The PDK used here is ASAP7 with modified .lib files: the timing, capacitance and power values were changed, while the .lef, .gds and wire RC files are unchanged. All results below are for the modified .lib, and differ from what the original PDK gives.

--- src/rtl/glyph_row_arbiter.sv ---
// Round-robin arbiter sharing one combinational glyph row ROM among N_REQ requesters.
// Serves single-row fetches or whole-glyph bursts; read data returns tagged with the owner id.
module glyph_row_arbiter #(
    parameter int N_REQ  = 4,
    parameter int ADDR_W = 4,
    parameter int ROW_W  = 16,
    localparam int ID_W  = (N_REQ > 1) ? $clog2(N_REQ) : 1
) (
    input  logic                    clk,
    input  logic                    rst_n,
    input  logic [N_REQ-1:0]        req,
    input  logic [N_REQ-1:0]        req_burst,
    input  logic [N_REQ*ADDR_W-1:0] req_row,
    output logic [ADDR_W-1:0]       rom_addr,
    input  logic [ROW_W-1:0]        rom_data,
    output logic [N_REQ-1:0]        gnt,
    output logic                    rd_valid,
    output logic [ROW_W-1:0]        rd_data,
    output logic [ID_W-1:0]         rd_id,
    output logic                    rd_last,
    output logic                    busy
);

    typedef enum logic {IDLE, BURST} state_t;

    localparam logic [ADDR_W-1:0] LAST_ROW = '1;

    state_t                         state, state_d;
    logic [N_REQ-1:0][ADDR_W-1:0]   rows;
    logic [N_REQ-1:0]               eligible;
    logic                           found;
    logic [ID_W-1:0]                win;

    logic [ID_W-1:0]                rr_ptr, rr_d;
    logic [ID_W-1:0]                issue_id, id_d;
    logic                           issue_vld, ivld_d;
    logic                           issue_last, ilast_d;
    logic [ADDR_W-1:0]              row_cnt, cnt_d, cnt_inc;
    logic [ADDR_W-1:0]              addr_d;
    logic [N_REQ-1:0]               gnt_d;

    assign rows     = req_row;
    // A requester in its grant cycle is masked so it can release req without a second grant.
    assign eligible = req & ~gnt;
    assign cnt_inc  = row_cnt + 1'b1;
    assign busy     = (state == BURST);

    always_comb begin
        found = 1'b0;
        win   = '0;
        for (int i = 1; i <= N_REQ; i++) begin
            if (!found && eligible[(int'(rr_ptr) + i) % N_REQ]) begin
                found = 1'b1;
                win   = ID_W'((int'(rr_ptr) + i) % N_REQ);
            end
        end
    end

    always_comb begin
        state_d = state;
        gnt_d   = '0;
        rr_d    = rr_ptr;
        id_d    = issue_id;
        addr_d  = rom_addr;
        cnt_d   = row_cnt;
        ivld_d  = 1'b0;
        ilast_d = issue_last;
        case (state)
            IDLE: begin
                if (found) begin
                    gnt_d  = N_REQ'(1) << win;
                    rr_d   = win;
                    id_d   = win;
                    ivld_d = 1'b1;
                    if (req_burst[win]) begin
                        addr_d  = '0;
                        cnt_d   = '0;
                        ilast_d = 1'b0;
                        state_d = BURST;
                    end else begin
                        addr_d  = rows[win];
                        ilast_d = 1'b1;
                    end
                end
            end
            BURST: begin
                if (row_cnt != LAST_ROW) begin
                    ivld_d  = 1'b1;
                    addr_d  = cnt_inc;
                    cnt_d   = cnt_inc;
                    ilast_d = (cnt_inc == LAST_ROW);
                end else begin
                    state_d = IDLE;
                end
            end
            default: state_d = IDLE;
        endcase
    end

    always_ff @(posedge clk or negedge rst_n) begin
        if (!rst_n) begin
            state      <= IDLE;
            gnt        <= '0;
            rr_ptr     <= ID_W'(N_REQ - 1);
            issue_id   <= '0;
            issue_vld  <= 1'b0;
            issue_last <= 1'b0;
            rom_addr   <= '0;
            row_cnt    <= '0;
        end else begin
            state      <= state_d;
            gnt        <= gnt_d;
            rr_ptr     <= rr_d;
            issue_id   <= id_d;
            issue_vld  <= ivld_d;
            issue_last <= ilast_d;
            rom_addr   <= addr_d;
            row_cnt    <= cnt_d;
        end
    end

    // ROM row is captured one cycle after its address is issued; rd_data holds when idle.
    always_ff @(posedge clk or negedge rst_n) begin
        if (!rst_n) begin
            rd_valid <= 1'b0;
            rd_data  <= '0;
            rd_id    <= '0;
            rd_last  <= 1'b0;
        end else begin
            rd_valid <= issue_vld;
            if (issue_vld) begin
                rd_data <= rom_data;
                rd_id   <= issue_id;
                rd_last <= issue_last;
            end
        end
    end

endmodule

--- config.mk ---
export PLATFORM = asap7
export DESIGN_NAME = glyph_row_arbiter
export DESIGN_NICKNAME = d
export VERILOG_FILES = /design/src/rtl/glyph_row_arbiter.sv
export SDC_FILE = /design/constraint.sdc
export NUM_CORES = 1
export LEC_CHECK = 0
export ABC_AREA = 1
export BC_NLDM_LIB_FILES = /design/modified/asap7sc7p5t_AO_RVT_FF_nldm_211120.lib /design/modified/asap7sc7p5t_INVBUF_RVT_FF_nldm_220122.lib /design/modified/asap7sc7p5t_OA_RVT_FF_nldm_211120.lib /design/modified/asap7sc7p5t_SIMPLE_RVT_FF_nldm_211120.lib /design/modified/asap7sc7p5t_SEQ_RVT_FF_nldm_220123.lib
export BUFFER_PORTS_ARGS = -buffer_cell BUFx2_ASAP7_75t_R
export CORE_UTILIZATION = 35
export CORNER = BC
export DETAILED_ROUTE_END_ITERATION = 10
export HOLD_SLACK_MARGIN = 3.0
export PLACE_DENSITY = 0.66
export SYNTH_ARGS = -nofsm -noshare
export SYNTH_HDL_FRONTEND = slang
export SYNTH_SLANG_ARGS = --single-unit
export TNS_END_PERCENT = 1
--- constraint.sdc ---
# times in ps, capacitances in fF
create_clock -name clk -period 163 [get_ports clk]
set_clock_uncertainty 20 [all_clocks]
set_input_delay 8.15 -clock clk [delete_from_list [all_inputs] [get_ports clk]]
set_output_delay 8.15 -clock clk [all_outputs]
set_load 1 [all_outputs]
--- asap7_excerpts/config.mk ---
# Excerpt of asap7/config.mk
# A value set with ?= is a default, which the design's own settings replace.
export DONT_USE_CELLS          = *x1p*_ASAP7* *xp*_ASAP7*
export DONT_USE_CELLS          += SDF* ICG*
export IO_PLACER_H             ?= M4
export IO_PLACER_V             ?= M5
export MIN_ROUTING_LAYER       ?= M2
export MIN_CLK_ROUTING_LAYER   ?= M4
export MAX_ROUTING_LAYER       ?= M7
--- asap7_excerpts/tech.lef ---
# Excerpt of asap7/lef/asap7_tech_1x_201209.lef
LAYER M2
  TYPE ROUTING ;
  DIRECTION HORIZONTAL ;
  WIDTH 0.018 ;
  PITCH 0.045 0.036 ;
END M2
LAYER M3
  TYPE ROUTING ;
  DIRECTION VERTICAL ;
  PITCH 0.036 ;
  WIDTH 0.018 ;
END M3
LAYER M4
  TYPE ROUTING ;
  DIRECTION HORIZONTAL ;
  PITCH 0.048 ;
  WIDTH 0.024 ;
END M4
LAYER M5
  TYPE ROUTING ;
  DIRECTION VERTICAL ;
  PITCH 0.048 ;
  WIDTH 0.024 ;
END M5
LAYER M6
  TYPE ROUTING ;
  DIRECTION HORIZONTAL ;
  PITCH 0.064 ;
  WIDTH 0.032 ;
END M6
LAYER M7
  TYPE ROUTING ;
  DIRECTION VERTICAL ;
  PITCH 0.064 ;
  WIDTH 0.032 ;
  TYPE ROUTING ;
  DIRECTION VERTICAL ;
END M7
# Excerpt of asap7/lef/asap7sc7p5t_28_R_1x_220121a.lef
SITE asap7sc7p5t
  CLASS CORE ;
  SIZE 0.054 BY 0.270 ;
END asap7sc7p5t
--- asap7_excerpts/setRC.tcl ---
# Excerpt of asap7/setRC.tcl
# Resistance in kohm and capacitance in fF, per um of wire. Final timing uses extracted values instead.
set_layer_rc -layer M2 -resistance 4.62311E-02 -capacitance 1.84542E-01
set_layer_rc -layer M3 -resistance 3.63251E-02 -capacitance 1.53955E-01
set_layer_rc -layer M4 -resistance 2.03083E-02 -capacitance 1.89434E-01
set_layer_rc -layer M5 -resistance 1.93005E-02 -capacitance 1.71593E-01
set_layer_rc -layer M6 -resistance 1.18619E-02 -capacitance 1.76146E-01
set_layer_rc -layer M7 -resistance 1.25311E-02 -capacitance 1.47030E-01
set_wire_rc -signal -resistance 3.23151E-02 -capacitance 1.73323E-01
set_wire_rc -clock -resistance 5.13971E-02 -capacitance 1.44549E-01
--- asap7_excerpts/modified/cells.lib ---
/* modified .lib: these are not the original PDK's values */
/* An excerpt, not the whole library; the values are the modified ones that the flow read. It holds,
   for a selection of cell families, the type with the most total area after synthesis (run 1). Some
   cells of the worst setup path after synthesis (run 1) are included. Delay tables are given for
   some arcs of that path, cut to the rows and columns near its slews and loads. Of an arc's
   conditions, only those that set its delay on the path are kept. Further tables are examples, with
   their first few index points only. All files have the units and conditions of the first. Other
   cells, attributes and tables are omitted. */
/* /design/modified/asap7sc7p5t_AO_RVT_FF_nldm_211120.lib (modified) */
library (asap7sc7p5t_AO_RVT_FF_nldm_211120) {
  delay_model : table_lookup;
  capacitive_load_unit (1,ff);
  leakage_power_unit : "1pW";
  time_unit : "1ps";
  voltage_unit : "1V";
  nom_voltage : 0.77;
  lu_table_template (delay_template_7x7_x1) {
    variable_1 : input_net_transition;
    variable_2 : total_output_net_capacitance;
  }
  power_lut_template (power_template_7x7_x1) {
    variable_1 : input_transition_time;
    variable_2 : total_output_net_capacitance;
  }
  cell (AOI21x1_ASAP7_75t_R) {
    area : 0.11664;
    leakage_power () {
      value : 70.2896;
    }
    pin (Y) {
      direction : output;
      function : "(!A1 * !B) + (!A2 * !B)";
      timing () {
        related_pin : "B";
        timing_sense : negative_unate;
        timing_type : combinational;
        when : "(A1 * !A2)";
        cell_fall (delay_template_7x7_x1) {
          index_1 ("5, 10, 20");
          index_2 ("1.44, 2.88");
          values ( \
            "4.65373, 6.56598", \
            "5.76666, 7.66111", \
            "7.30838, 9.70293" \
          );
        }
      }
      internal_power () {
        related_pin : "B";
        when : "(!A1 * !A2)";
        rise_power (power_template_7x7_x1) {
          index_1 ("5, 10");
          index_2 ("0.36, 0.72, 1.44");
          values ( \
            "0.29232, 0.296624, 0.301097", \
            "0.287401, 0.289788, 0.294" \
          );
        }
      }
    }
    pin (A1) {
      direction : input;
      capacitance : 0.917445;
    }
    pin (A2) {
      direction : input;
      capacitance : 0.80643;
    }
    pin (B) {
      direction : input;
      capacitance : 0.918799;
    }
  }
}
/* /design/modified/asap7sc7p5t_INVBUF_RVT_FF_nldm_220122.lib (modified) */
library (asap7sc7p5t_INVBUF_RVT_FF_nldm_211120) {
  lu_table_template (delay_template_7x7_x1) {
    variable_1 : input_net_transition;
    variable_2 : total_output_net_capacitance;
  }
  cell (BUFx2_ASAP7_75t_R) {
    area : 0.0729;
    leakage_power () {
      value : 48.708;
    }
    pin (Y) {
      direction : output;
      function : "A";
    }
    pin (A) {
      direction : input;
      capacitance : 0.542419;
    }
  }
  cell (BUFx6f_ASAP7_75t_R) {
    area : 0.1458;
    pin (Y) {
      direction : output;
      function : "A";
      timing () {
        related_pin : "A";
        timing_sense : positive_unate;
        timing_type : combinational;
        cell_rise (delay_template_7x7_x1) {
          index_1 ("10, 20");
          index_2 ("2.88, 5.76, 11.52");
          values ( \
            "10.3317, 11.7007, 14.0594", \
            "12.3852, 13.7701, 16.139" \
          );
        }
      }
    }
    pin (A) {
      direction : input;
      capacitance : 1.25317;
    }
  }
  cell (INVx1_ASAP7_75t_R) {
    area : 0.04374;
    leakage_power () {
      value : 14.3511;
    }
    pin (Y) {
      direction : output;
      function : "!A";
    }
    pin (A) {
      direction : input;
      capacitance : 0.574321;
    }
  }
  cell (INVx2_ASAP7_75t_R) {
    area : 0.05832;
    pin (Y) {
      direction : output;
      function : "!A";
      timing () {
        related_pin : "A";
        timing_sense : negative_unate;
        timing_type : combinational;
        cell_rise (delay_template_7x7_x1) {
          index_1 ("10, 20, 40");
          index_2 ("1.44, 2.88, 5.76");
          values ( \
            "4.14312, 5.62932, 8.13806", \
            "5.45091, 7.43351, 10.4537", \
            "7.24548, 9.86773, 13.9657" \
          );
        }
      }
    }
    pin (A) {
      direction : input;
      capacitance : 1.10918;
    }
  }
}
/* /design/modified/asap7sc7p5t_OA_RVT_FF_nldm_211120.lib (modified) */
library (asap7sc7p5t_OA_RVT_FF_nldm_211120) {
  lu_table_template (delay_template_7x7_x1) {
    variable_1 : input_net_transition;
    variable_2 : total_output_net_capacitance;
  }
  cell (OAI21x1_ASAP7_75t_R) {
    area : 0.11664;
    leakage_power () {
      value : 39.3771;
    }
    pin (Y) {
      direction : output;
      function : "(!A1 * !A2) + (!B)";
      timing () {
        related_pin : "B";
        timing_sense : negative_unate;
        timing_type : combinational;
        when : "(!A1 * A2)";
        cell_fall (delay_template_7x7_x1) {
          index_1 ("5, 10, 20, 40");
          index_2 ("0.72, 1.44, 2.88, 5.76");
          values ( \
            "4.49052, 5.56355, 7.62384, 11.7024", \
            "5.44888, 6.55708, 8.60839, 12.7147", \
            "6.76896, 8.21723, 10.6634, 14.831", \
            "8.47364, 10.3644, 13.55, 18.7734" \
          );
        }
      }
    }
    pin (A1) {
      direction : input;
      capacitance : 1.12768;
    }
    pin (A2) {
      direction : input;
      capacitance : 0.981817;
    }
    pin (B) {
      direction : input;
      capacitance : 1.25479;
    }
  }
}
/* /design/modified/asap7sc7p5t_SIMPLE_RVT_FF_nldm_211120.lib (modified) */
library (asap7sc7p5t_SIMPLE_RVT_FF_nldm_250407) {
  lu_table_template (delay_template_7x7) {
    variable_1 : input_net_transition;
    variable_2 : total_output_net_capacitance;
  }
  power_lut_template (power_template_7x7) {
    variable_1 : input_transition_time;
    variable_2 : total_output_net_capacitance;
  }
  cell (AND3x1_ASAP7_75t_R) {
    area : 0.08748;
    cell_leakage_power : 56.7444;
    leakage_power () {
      value : 56.7444;
    }
    pin (Y) {
      direction : output;
      function : "(A * B * C)";
      timing () {
        related_pin : "A";
        timing_sense : positive_unate;
        timing_type : combinational;
        cell_rise (delay_template_7x7) {
          index_1 ("5, 10");
          index_2 ("0.72, 1.44, 2.88");
          values ( \
            "14.2706, 16.59, 20.5504", \
            "15.4083, 17.7147, 21.669" \
          );
        }
      }
    }
    pin (A) {
      direction : input;
      capacitance : 0.58799;
    }
    pin (B) {
      direction : input;
      capacitance : 0.551202;
    }
    pin (C) {
      direction : input;
      capacitance : 0.580875;
    }
  }
  cell (NAND2x1_ASAP7_75t_R) {
    area : 0.08748;
    cell_leakage_power : 52.5764;
    leakage_power () {
      value : 52.5764;
    }
    pin (Y) {
      direction : output;
      function : "(!A) + (!B)";
      internal_power () {
        related_pin : "B";
        rise_power (power_template_7x7) {
          index_1 ("5, 10, 20");
          index_2 ("0.72, 1.44, 2.88");
          values ( \
            "0.126906, 0.138749, 0.149586", \
            "0.115746, 0.126021, 0.137973", \
            "0.1118, 0.117947, 0.126194" \
          );
        }
      }
    }
    pin (A) {
      direction : input;
      capacitance : 0.712127;
    }
    pin (B) {
      direction : input;
      capacitance : 0.713163;
    }
  }
  cell (NAND2x2_ASAP7_75t_R) {
    area : 0.1458;
    pin (Y) {
      direction : output;
      function : "(!A) + (!B)";
      timing () {
        related_pin : "A";
        timing_sense : negative_unate;
        timing_type : combinational;
        cell_fall (delay_template_7x7) {
          index_1 ("10, 20, 40");
          index_2 ("2.88, 5.76");
          values ( \
            "5.62847, 7.70054", \
            "6.55549, 8.91514", \
            "7.81404, 10.649" \
          );
        }
      }
    }
    pin (A) {
      direction : input;
      capacitance : 1.3854;
    }
    pin (B) {
      direction : input;
      capacitance : 1.46636;
    }
  }
  cell (NOR2x1_ASAP7_75t_R) {
    area : 0.08748;
    cell_leakage_power : 42.6618;
    leakage_power () {
      value : 42.6618;
    }
    pin (Y) {
      direction : output;
      function : "(!A * !B)";
      timing () {
        related_pin : "A";
        timing_sense : negative_unate;
        timing_type : combinational;
        cell_rise (delay_template_7x7) {
          index_1 ("5, 10, 20");
          index_2 ("0.72, 1.44");
          values ( \
            "6.0407, 7.72253", \
            "7.12574, 8.86125", \
            "8.52362, 10.5928" \
          );
        }
      }
    }
    pin (A) {
      direction : input;
      capacitance : 1.08944;
    }
    pin (B) {
      direction : input;
      capacitance : 1.10419;
    }
  }
  cell (OR3x1_ASAP7_75t_R) {
    area : 0.08748;
    cell_leakage_power : 51.6928;
    leakage_power () {
      value : 51.6928;
    }
    pin (Y) {
      direction : output;
      function : "(A) + (B) + (C)";
      timing () {
        related_pin : "A";
        timing_sense : positive_unate;
        timing_type : combinational;
        cell_rise (delay_template_7x7) {
          index_1 ("5, 10");
          index_2 ("0.72, 1.44, 2.88");
          values ( \
            "8.58756, 10.3768, 13.7306", \
            "9.79729, 11.5888, 14.949" \
          );
        }
      }
    }
    pin (A) {
      direction : input;
      capacitance : 0.568715;
    }
    pin (B) {
      direction : input;
      capacitance : 0.533473;
    }
    pin (C) {
      direction : input;
      capacitance : 0.562253;
    }
  }
  cell (TIEHIx1_ASAP7_75t_R) {
    area : 0.04374;
    cell_leakage_power : 0.501611;
    leakage_power () {
      value : 0.501611;
    }
    pin (H) {
      direction : output;
      function : "1";
    }
  }
  cell (XNOR2x1_ASAP7_75t_R) {
    area : 0.17496;
    cell_leakage_power : 73.733;
    leakage_power () {
      value : 73.733;
    }
    pin (Y) {
      direction : output;
      function : "(A * B) + (!A * !B)";
      timing () {
        related_pin : "A";
        timing_sense : non_unate;
        timing_type : combinational;
        cell_rise (delay_template_7x7) {
          index_1 ("5, 10");
          index_2 ("0.72, 1.44, 2.88");
          values ( \
            "4.74458, 6.01234, 8.44851", \
            "5.74819, 6.99206, 9.42624" \
          );
        }
      }
    }
    pin (A) {
      direction : input;
      capacitance : 1.16004;
    }
    pin (B) {
      direction : input;
      capacitance : 1.17248;
    }
  }
}
/* /design/modified/asap7sc7p5t_SEQ_RVT_FF_nldm_220123.lib (modified) */
library (asap7sc7p5t_SEQ_RVT_FF_nldm_220123) {
  lu_table_template (delay_template_7x7) {
    variable_1 : input_net_transition;
    variable_2 : total_output_net_capacitance;
  }
  power_lut_template (passive_power_template_7x1) {
    variable_1 : input_transition_time;
  }
  cell (DFFASRHQNx1_ASAP7_75t_R) {
    area : 0.37908;
    leakage_power () {
      value : 87.7087;
    }
    pin (QN) {
      direction : output;
      function : "IQN";
      timing () {
        related_pin : "CLK";
        timing_sense : non_unate;
        timing_type : rising_edge;
        cell_rise (delay_template_7x7) {
          index_1 ("5, 10, 20");
          index_2 ("1.44, 2.88, 5.76");
          values ( \
            "22.2617, 25.468, 30.7909", \
            "23.1006, 26.3084, 31.6302", \
            "24.5901, 27.7976, 33.1211" \
          );
        }
      }
    }
    pin (CLK) {
      direction : input;
      capacitance : 0.372332;
      internal_power () {
        when : "(!D * !RESETN * !SETN * !QN)";
        rise_power (passive_power_template_7x1) {
          index_1 ("5, 10, 20");
          values ( \
            "0.28098, 0.276914, 0.272976" \
          );
        }
      }
    }
    pin (D) {
      direction : input;
      capacitance : 0.461337;
    }
    pin (RESETN) {
      direction : input;
      capacitance : 0.594153;
    }
    pin (SETN) {
      direction : input;
      capacitance : 0.8617;
    }
    ff (IQN,IQNN) {
      clear : "!SETN";
      clocked_on : "CLK";
      next_state : "!D";
      preset : "!RESETN";
    }
  }
}
(results with the modified .lib)
After elaboration in Yosys (flattened, before gate mapping) --
Cells that the tools add are included.
Word-level totals: register bits after elaboration 39, input port bits 42, output and inout port bits 29, word-level logic and storage cells 91
Operators by class: bitwise gates (word level) 7, eq/ne operators 5, shifts and indexed selects 1, magnitude comparators 5, $add $sub $neg 5, reduce and logical (&&, ||, !) cells 13, muxes and demuxes 43
Operators by type and width (count):
- 2-to-1 mux 4 bit | 8
- 2-to-1 mux 1 bit | 20
- < comparator 3 x 4 -> 1 bit (second input constant) | 4
- one-hot mux 4 bit (2 select lines) | 2
- binary-select mux 1 bit (select 2 bit) | 5
- binary-select mux 4 bit (select 2 bit) | 1
- 2-to-1 mux 2 bit | 4
- OR reduction 2 bit | 4
- one-hot mux 1 bit (2 select lines) | 3
- adder 2 x 1 -> 2 bit (second input constant) | 2
- adder 2 bit (second input constant) | 2
- adder 4 x 1 -> 4 bit (second input constant) | 1
- bitwise AND 1 bit (first input constant) | 4
- bitwise AND 4 bit | 1
- equality test 4 bit (second input constant) | 1
- inequality test 2 bit (second input constant) | 2
- inequality test 4 bit (second input constant) | 1
- inverter 4 bit | 1
- AND reduction 2 bit | 2
- << shifter 1 x 2 -> 4 bit (first input constant) | 1
- logical AND 1 bit | 3
- zero test 1 bit | 3
- < comparator 2 x 3 -> 1 bit (second input constant) | 1
- AND reduction 3 bit | 1
- other kinds (2) | 2

Depth between registers and ports, before layout --
Gate-level depths: netlist (run 1).
depth after elaboration 21, gate-level depth with buffers 14, depth with buffers taken out 13

Worst setup path after synthesis (run 1) --
Ideal clock, no wire load.
path kind flip-flop to flip-flop, start register rr_ptr[0], end register row_cnt[3], arrival 138.1 ps, cell stages (with the launch flop) 15, required time 134.9 ps, setup slack -3.2 ps, setup time 8.1 ps, clock period less this slack 166.2 ps, path buffers 2, cells stage by stage DFFASRHQNx1 BUFx6f AOI21x1 INVx2 NAND2x2 NAND2x2 OAI21x1 NAND2x2 NAND2x2 BUFx12f NAND3x1 AOI21x1 OAI21x1 NAND2x2 OAI21x1
On the way: word-level cells in the longest chain between the ends 18, elaborated cells on any way between the ends 35, those cells by class add/sub (4); eq/ne (2); mux (22); reduce/logical (7)
Ends and longest elaborated chain:
- start: declaration | RTL line 34 | logic [ID_W-1:0] rr_ptr, rr_d;
- start signal: assignment | RTL line 104 | rr_ptr <= ID_W'(N_REQ - 1);
- start signal: assignment | RTL line 113 | rr_ptr <= rr_d;
- adder 2 x 1 -> 2 bit | RTL line 52, 54
- binary-select mux 1 bit (select 2 bit) | RTL line 52 | if (!found && eligible[(int'(rr_ptr) + i) % N_REQ]) begin
- 2-to-1 mux 1 bit (implied by the code) (2 in a row) | RTL line 52
- 2-to-1 mux 1 bit | RTL line 52
- zero test 1 bit | RTL line 52
- logical AND 1 bit | RTL line 52
- 2-to-1 mux 1 bit | RTL line 52
- zero test 1 bit | RTL line 52
- logical AND 1 bit | RTL line 52
- 2-to-1 mux 1 bit | RTL line 52
- zero test 1 bit | RTL line 52
- logical AND 1 bit | RTL line 52
- 2-to-1 mux 2 bit | RTL line 52
- binary-select mux 1 bit (select 2 bit) | RTL line 75 | if (req_burst[win]) begin
- 2-to-1 mux 1 bit (implied by the code) | RTL line 75
- inequality test 2 bit (no line)
- AND reduction 3 bit (no line) *
- end signal: assignment | RTL line 118 | row_cnt <= cnt_d;
- end: declaration | RTL line 38 | logic [ADDR_W-1:0] row_cnt, cnt_d, cnt_inc;
Every way passes the cells marked *; elsewhere a longest branch is shown, timed or not. The select of a mux whose other input is x is not followed. A chain may end at the register's enable or synchronous reset.

Final worst setup path (run 1) --
start register rr_ptr[0], end register rom_addr[3]
On the way: word-level cells in the longest chain between the ends 19, elaborated cells on any way between the ends 39, those cells by class add/sub (4); eq/ne (1); mux (27); reduce/logical (7)
Ends and longest elaborated chain:
- adder 2 x 1 -> 2 bit | RTL line 52, 54
- binary-select mux 1 bit (select 2 bit) | RTL line 52
- 2-to-1 mux 1 bit (implied by the code) (2 in a row) | RTL line 52
- 2-to-1 mux 1 bit | RTL line 52
- zero test 1 bit | RTL line 52
- logical AND 1 bit | RTL line 52
- 2-to-1 mux 1 bit | RTL line 52
- zero test 1 bit | RTL line 52
- [2 not listed]
- zero test 1 bit | RTL line 52
- logical AND 1 bit | RTL line 52
- 2-to-1 mux 2 bit | RTL line 52
- binary-select mux 4 bit (select 2 bit) or binary-select mux 1 bit (select 2 bit) (tied branches) | RTL line 81, 75
- 2-to-1 mux 4 bit (implied by the code) or 2-to-1 mux 1 bit (tied branches) | RTL line 81, 75
- 2-to-1 mux 4 bit | RTL line 75
- 2-to-1 mux 4 bit | RTL line 70 | if (found) begin
- one-hot mux 4 bit (2 select lines) | RTL line 68 | case (state)
- end signal: assignment | RTL line 117 | rom_addr <= addr_d;
- end: declaration | RTL line 14 | output logic [ADDR_W-1:0] rom_addr,
Parallel ways exist; a longest one is shown, timed or not. The select of a mux whose other input is x is not followed.

Cells and area after synthesis (run 1), for the excerpt's cell types --
Instances and area:
- DFFASRHQNx1 | count 39, area of all instances 14.784 um2
- NAND2x1 | count 53, area of all instances 4.636 um2
- AOI21x1 | count 35, area of all instances 4.082 um2
- INVx1 | count 71, area of all instances 3.106 um2
- OAI21x1 | count 18, area of all instances 2.100 um2
- NAND2x2 | count 6, area of all instances 0.875 um2
- NOR2x1 | count 10, area of all instances 0.875 um2
- BUFx2 | count 7, area of all instances 0.510 um2
- AND3x1 | count 4, area of all instances 0.350 um2
- INVx2 | count 4, area of all instances 0.233 um2
- OR3x1 | count 2, area of all instances 0.175 um2
- XNOR2x1 | count 1, area of all instances 0.175 um2
- BUFx6f | count 1, area of all instances 0.146 um2
- TIEHIx1 | count 1, area of all instances 0.044 um2
- types not in the excerpt (9) | count 50, area of all instances 6.167 um2
- total | count 302, area of all instances 38.258 um2

Cell delays on the worst setup path before layout (run 1) --
Ideal clock, no wire load.
Start of the path: path kind flip-flop to flip-flop, launch clock arrival 0.0 ps
Arc by arc:
- DFFASRHQNx1 | pins CLK to QN, transitions rise to rise, input transition 0.0 ps, load capacitance 2.36 fF, arc delay 23.5 ps, output arrival 23.5 ps
- BUFx6f | pins A to Y, transitions rise to rise, input transition 13.3 ps, load capacitance 8.97 fF, arc delay 13.7 ps, output arrival 37.2 ps
- AOI21x1 | pins B to Y, transitions rise to fall, input transition 10.1 ps, load capacitance 2.22 fF, arc delay 6.8 ps, output arrival 44.0 ps
- INVx2 | pins A to Y, transitions fall to rise, input transition 11.2 ps, load capacitance 2.40 fF, arc delay 5.3 ps, output arrival 49.3 ps
- NAND2x2 | pins B to Y, transitions rise to fall, input transition 6.6 ps, load capacitance 1.34 fF, arc delay 3.8 ps, output arrival 53.1 ps
- NAND2x2 | pins A to Y, transitions fall to rise, input transition 4.8 ps, load capacitance 3.34 fF, arc delay 7.1 ps, output arrival 60.2 ps
- OAI21x1 | pins B to Y, transitions rise to fall, input transition 10.3 ps, load capacitance 2.45 fF, arc delay 8.1 ps, output arrival 68.2 ps
- NAND2x2 | pins B to Y, transitions fall to rise, input transition 11.1 ps, load capacitance 8.63 fF, arc delay 12.6 ps, output arrival 80.9 ps
- NAND2x2 | pins A to Y, transitions rise to fall, input transition 21.4 ps, load capacitance 3.15 fF, arc delay 6.9 ps, output arrival 87.7 ps
- BUFx12f | pins A to Y, transitions fall to fall, input transition 8.3 ps, load capacitance 8.33 fF, arc delay 11.4 ps, output arrival 99.1 ps
- NAND3x1 | pins A to Y, transitions fall to rise, input transition 6.3 ps, load capacitance 0.91 fF, arc delay 5.6 ps, output arrival 104.7 ps
- AOI21x1 | pins A1 to Y, transitions rise to fall, input transition 10.2 ps, load capacitance 3.22 fF, arc delay 9.2 ps, output arrival 113.9 ps
- OAI21x1 | pins A1 to Y, transitions fall to rise, input transition 13.7 ps, load capacitance 4.27 fF, arc delay 13.6 ps, output arrival 127.5 ps
- NAND2x2 | pins B to Y, transitions rise to fall, input transition 21.6 ps, load capacitance 1.44 fF, arc delay 5.4 ps, output arrival 132.9 ps
- OAI21x1 | pins A2 to Y, transitions fall to rise, input transition 6.8 ps, load capacitance 0.46 fF, arc delay 5.2 ps, output arrival 138.1 ps
At the end point: arrival 138.1 ps, required time 134.9 ps, setup slack -3.2 ps

(results with the modified .lib)
==> results of run 1 <==
## final timing paths
kind / start / to
setup / recovery: rr_ptr[0]$_DFFE_PN1P_ / rom_addr[3]$_DFFE_PN0P_
hold / removal: row_cnt[3]$_DFFE_PN0P_ / row_cnt[3]$_DFFE_PN0P_
setup reg to reg: rr_ptr[0]$_DFFE_PN1P_ / rom_addr[3]$_DFFE_PN0P_
hold reg to reg: row_cnt[3]$_DFFE_PN0P_ / row_cnt[3]$_DFFE_PN0P_
max in group asynchronous: rst_n / rr_ptr[1]$_DFFE_PN1P_
min in group asynchronous: rst_n / rd_data[9]$_DFFE_PN0P_
## stage by stage
stage | instances | area (um^2) | worst slack (ps)
finish | 612 | 57.17 | -4.325
detailed placement | 492 | 48.06 | -2.333
global route | 612 | 57.17 | -11.33
CTS | 604 | 56.47 | -2.716
floorplan | 340 | 40.05 | -2.437
global placement | 492 | 48.06 | 0.5912
## Yosys cell counts
cell,number
OAI21x1,18
NAND3x1,16
XOR2x2,1
BUFx3,1
OR3x1,2
INVx1,71
NAND2x1,53
XNOR2x1,1
AND2x2,2
INVx2,4
NAND2x2,6
AND2x4,1
AOI21x1,35
BUFx12f,1
DFFASRHQNx1,39
NOR2x2,1
NOR2x1,10
BUFx6f,1
AO21x1,9
BUFx2,7
AND3x1,4
OA21x2,18
TIEHIx1,1
## where the power goes
| group | total (uW) | internal (uW) | switching (uW) | leakage [uW] |
|---|---|---|---|---|
| Combinational | 1810 | 727 | 1080 | 0.0153 |
| Clock | 142 | 42.2 | 100 | 0.000189 |
| Sequential | 663 | 515 | 148 | 0.00210 |
## what timing repair did
action	in CTS	in global routing
pin swaps	13	12
endpoints found under the setup margin	10	15
hold buffers	101	6
endpoints found under the hold margin	65	3
setup buffers	3	2
resized for setup	3	1
## worst register-to-register path, delay by kind of cell, from the launching register on
kind / cells / stage delay, ps
simple gates: 6 / 50
flops: 1 / 28
buf+inv: 2 / 27
compound gates: 3 / 22
xor+xnor: 1 / 17
## metal layers
| metal | vias up | GRT usage [%] | part of all wire, % |
|---|---|---|---|
| M1 | 1344 | - | - |
| M4 | 37 | 2.711 | 8.8 |
| M6 | 0 | 0 | 0 |
| M5 | 0 | 1.551 | 4.0 |
| M2 | 1726 | 14.29 | 37 |
| M7 | - | 0 | 0 |
| M3 | 152 | 14.50 | 50 |
## cell families after synthesis
group / Yosys count
AOI/OAI and AO/OA: 80
xor gates and xnor gates: 2
buffers and inverters: 85
DFF: 39
other: 1
and+or+nand+nor: 95
## sequential cells by signal, indices dropped and copies added (netlist names), 2 cells and up
signal / cells
rd_data: 16
rom_addr: 4
gnt: 4
issue_id: 2
rr_ptr: 2
row_cnt: 4
rd_id: 2
## final cells by class
class	count	area share [%]
clock inverters	2	0.2550
repair buffers	198	26.45
inverters	75	5.866
multi-input cells	177	33.95
well taps	76	3.877
clock buffers	6	0.7651
flip-flops and latches	39	25.86
tie cells	39	2.984
## layout by cell type (no fill, tap or decap), drive strengths merged
cell       synthesis  routed
BUF               10     204
INV               75      77
NAND2             59      59
DFFASRHQN         39      39
TIEHI              1      39
AOI21             35      35
OAI21             18      18
OA21              18      18
NAND3             16      16
NOR2              11      11
AO21               9       9
AND3               4       4
AND2               3       3
OR3                2       2
XNOR2              1       1
XOR2               1       1
==> summary.txt, run 1 <==
Status -> finished with violations
Violated checks -> negative setup slack
Total Power -> 2616 uW
DR WL M3 -> 408 um
Compound-Gate Fraction of Synth Area -> 23.02%
DRT iter0 DRCs -> 49
DRC viols -> 0
Worst IR Drop VDD -> 0.01505 V
Sequential share of the synthesized area -> 38.64%
Register bit total from synthesis -> 39
Hold crit path type -> flop to flop
Final setup vio count -> 11
Die W -> 12.46 um
Drt via density -> 5.325
NumNets Final -> 577
Area growth syn-to-layout -> 49.43%
Final setup TNS -> -33.55 ps
IO Count -> 71
Static leakage -> 0.01755 uW
Final Hold Vio Count -> 0
Post-synthesis simple-gate area fraction -> 25.99%
Detail-routed net length per standard cell -> 1.337 um
Largest net degree at the start of global routing -> 40
Cts bufs inserted -> 5
DIE AREA -> 155.1 um^2
Min Clock Period, post-route -> 167.3 ps
Vias in the first global route -> 3,305
CTS tree -> built
Global-route wire length before repair -> 1.394 mm
Initial Utilization -> 35.78%
Area of the multi-input gates -> 19.41 um^2
IO Port Bufs -> 70
Via Count -> 3,259
Period utilisation layout -> 102.7%
Core ar. -> 106.9 um^2
Yosys warning count -> 1
Core Util, Final -> 53.46%
Diodes inserted -> 0
Wl on M2 -> 304 um
Fraction of the mapped netlist area in adder cells -> 0%
CTS Buffer Depth -> 2
Slowest-stage cell, CP -> DFFASRHQNx1
Crit-path max cell delay -> 28 ps
FF+latch area -> 14.78 um^2
Clk Tree Root Cell -> BUFx2
Critical Path Stages -> 12
Global route overflow -> 0
P per Cell Area -> 45,760 mW/mm^2
Post-synthesis cell area -> 38.26 um^2
Final Wtd Congestion -> 0.4926
R2R setup slack -> -4 ps
Worst EP required -> 170 ps
Critical setup path kind -> flop to flop
Max-Cap Viols -> 0
Worst Tran Pin Value -> 87.32 ps
Buf/Inv on CP -> 2
Yosys cell types -> 23
Worst Hold Depth -> 1
CP max FO -> 5
DIE HEIGHT -> 12.46 um
WHS -> 2.883 ps
Worst path cell trace -> BUFx3 -> XOR2x2 -> NAND3x1 -> NAND2x1 -> OAI21x1 -> NAND2x2 -> BUFx6f -> NAND3x2 -> AOI21x1 -> NOR2x2 -> NAND3x1 -> AOI21x1
DR WL M4 -> 72 um
Startpoint types -> flop
Main combinational cell family by area after synthesis -> simple AND/OR/NAND/NOR gates
R2R depth -> 12
Top post-synthesis cells by area -> DFFASRHQNx1, NAND2x1, AOI21x1
Syn Inst Count -> 302
Fillers -> 565
Total wire length -> 818 um
Final worst slack -> -4.325 ps
Global Route Usage Sum -> 6.799%
Max Fclk -> 5976 MHz
Post-synthesis xor/xnor area fraction -> 0.8765%
Largest area contributor in the netlist -> DFFASRHQNx1
Antenna-violating nets left -> 0
Row cnt -> 38
Cell family with most CP delay -> simple AND/OR/NAND/NOR gates
DRT Pass-1 Iters -> 3
Worst-path clk slew -> 19 ps
Avg Inst Size Synth -> 0.1267 um^2
H-Tree Depth -> 2
Sink Count -> 39
Slew margin rel. -> 72.71%
Hpwl dp -> 577.6 um
Top-area cell type share of the netlist area -> 38.64%
Fraction of layout cells with a size suffix above 1 -> 45.34%
Worst Setup End Kind -> flop
RSZ-0062 raised after global routing -> yes
CP arrival -> 174 ps
Final-report max-slew violation count -> 0
Clock latency on the worst-skew pair -> 30 ps
No activity file was read; power rests on OpenSTA's default activity.
==> run 2: changes to the inputs <==
CORE_ASPECT_RATIO = 2   (was not set)
(results with the modified .lib)
==> summary.txt, run 2 (synthesized netlist as in run 1, its figures left out) <==
Status -> completed
Max-Cap Viols -> 0
H-Tree Depth -> 2
Vias in the first global route -> 3,394
Cts bufs inserted -> 5
CTS tree -> built
Core ar. -> 107.1 um^2
Global route overflow -> 0
Hold crit path type -> primary input to flop
Clk Tree Root Cell -> BUFx4
Hpwl dp -> 624.6 um
Wl on M2 -> 250 um
Detail-routed net length per standard cell -> 1.354 um
DIE AREA -> 157.6 um^2
Final setup vio count -> 0
Max Fclk -> 6138 MHz
Die W -> 9.392 um
Final-report max-slew violation count -> 0
Worst EP required -> 167 ps
Area growth syn-to-layout -> 54.65%
Routing usage on M2 -> 11.75%
Most Used Layer, Global Route -> M3
Diodes inserted -> 0
CP max FO -> 8
Final worst slack -> 0.09048 ps
Worst IR Drop VDD -> 0.009168 V
DP Worst Slack -> -8.781 ps
CP arrival -> 167 ps
Critical setup path kind -> flop to flop
DR WL M3 -> 529 um
Fraction of layout cells with a size suffix above 1 -> 46.69%
Largest register FFs -> 16
DIE HEIGHT -> 16.78 um
Final Wtd Congestion -> 0.5154
Final Hold Vio Count -> 0
Clock latency on the worst-skew pair -> 33 ps
DRC viols -> 0
Period utilisation layout -> 99.94%
IO Count -> 71
Worst Setup End Kind -> flop
DRT iter0 DRCs -> 34
Global Route Usage Sum -> 7.156%
Slew margin rel. -> 73.00%
DRT Pass-1 Iters -> 4
Worst Tran Pin Value -> 86.40 ps
IO Port Bufs -> 70
Commonest non-fill, non-tap cells in the layout -> BUFx2, INVx1, NAND2x1
Total wire length -> 883 um
RSZ-0062 raised after global routing -> yes
Min Clock Period, post-route -> 162.9 ps
Worst-path clk slew -> 12 ps
Static leakage -> 0.01786 uW
P per Cell Area -> 46,400 mW/mm^2
NumNets Final -> 585
CTS Buffer Depth -> 2
Row cnt -> 54
Antenna-violating nets left -> 0
Drt via density -> 5.005
M3 Usage GRT -> 17.74%
DR WL M4 -> 64 um
Sink Count -> 39
Total Power -> 2745 uW
Largest net degree at the start of global routing -> 40
Most flops, register -> rd_data
M4 Use GR -> 2.141%
Most common cell after layout, fill and taps aside -> BUFx2
Via Count -> 3,263
Global-route wire length before repair -> 1.459 mm
Initial Utilization -> 35.73%
Startpoint types -> flop
## run 2: cell count changes in the layout (fill, tap and decap cells not counted), moves of 2 or more
cell / previous run / this run
BUFx4: 0 / 5
BUFx3: 14 / 17
NAND2x1: 52 / 49
NAND2x2: 7 / 10
BUFx5: 0 / 2
BUFx6f: 6 / 4
INVx2: 5 / 3
## run 2: power breakdown
group	leakage, uW	switching (uW)	internal (uW)
combinational	0.0154	1140	770
clock	0.000347	92.6	86.7
sequential	0.00210	143	517
## run 2: metrics by stage
step / instance area, um^2 / hold WS (ps) / TNS (ps) / utilization, % / instances
after floorplan: 40.05 / -26.04 / -11.71 / - / 340
after global placement: 49.08 / 1.486 / -46.43 / 45.83 / 527
after detailed placement: 49.08 / 1.516 / -85.66 / 45.83 / 527
after CTS: 58.42 / 3.195 / -0.09365 / 54.56 / 646
after global routing: 59.17 / 3.487 / -49.91 / 55.26 / 652
final: 59.17 / 3.383 / 0 / 55.26 / 652
## run 2: per-layer routing
layer  share of wire [%]  vias up
M1                     -     1359
M2                    28     1731
M3                    60      137
M4                   7.2       36
M5                   4.4        0
M6                     0        0
M7                     0        -
## run 2: path summary, 6_finish.rpt
kind / start / end / slack, ps / cells after the start
setup / recovery: rr_ptr[0]$_DFFE_PN1P_ / rom_addr[0]$_DFFE_PN0P_ / 0.09 / 12
hold / removal: req_row[7] / rom_addr[3]$_DFFE_PN0P_ / 3 / 9
setup reg to reg: rr_ptr[0]$_DFFE_PN1P_ / rom_addr[0]$_DFFE_PN0P_ / 0.09 / 12
hold reg to reg: row_cnt[3]$_DFFE_PN0P_ / row_cnt[3]$_DFFE_PN0P_ / 3 / 1
max in group asynchronous: rst_n / rr_ptr[1]$_DFFE_PN1P_ / 92 / 4
min in group asynchronous: rst_n / rd_data[7]$_DFFE_PN0P_ / 4 / 4
## run 2: final cells by class
type                       instances  area [um^2]
fill                             566        47.91
multi-input combinational        177        19.71
timing repair buffer             206        15.64
sequential                        39        14.78
inverter                          75        3.353
tap                              108        3.149
tie                               39        1.706
clock buffer                       8       0.8165
## run 2: worst max-delay path, stage by stage (launching register included)
cell         delay, ps
DFFASRHQNx1         27
BUFx6f              13
AOI21x1              9
INVx2                5
NAND2x2              5
NAND2x2              6
BUFx3               11
OA21x2              12
INVx1                6
AND2x4              17
INVx2                5
AND2x2              13
AOI21x1              5
## run 2: what timing repair did
item / 4_1_cts / 5_1_grt
hold buffers: 109 / 4
gates resized for setup: 5 / 6
setup buffers: 1 / 2
hold endpoints to repair: 65 / 2
setup endpoints to repair: 12 / 12
cloned: 1 / 0
pin swaps: 1 / 14
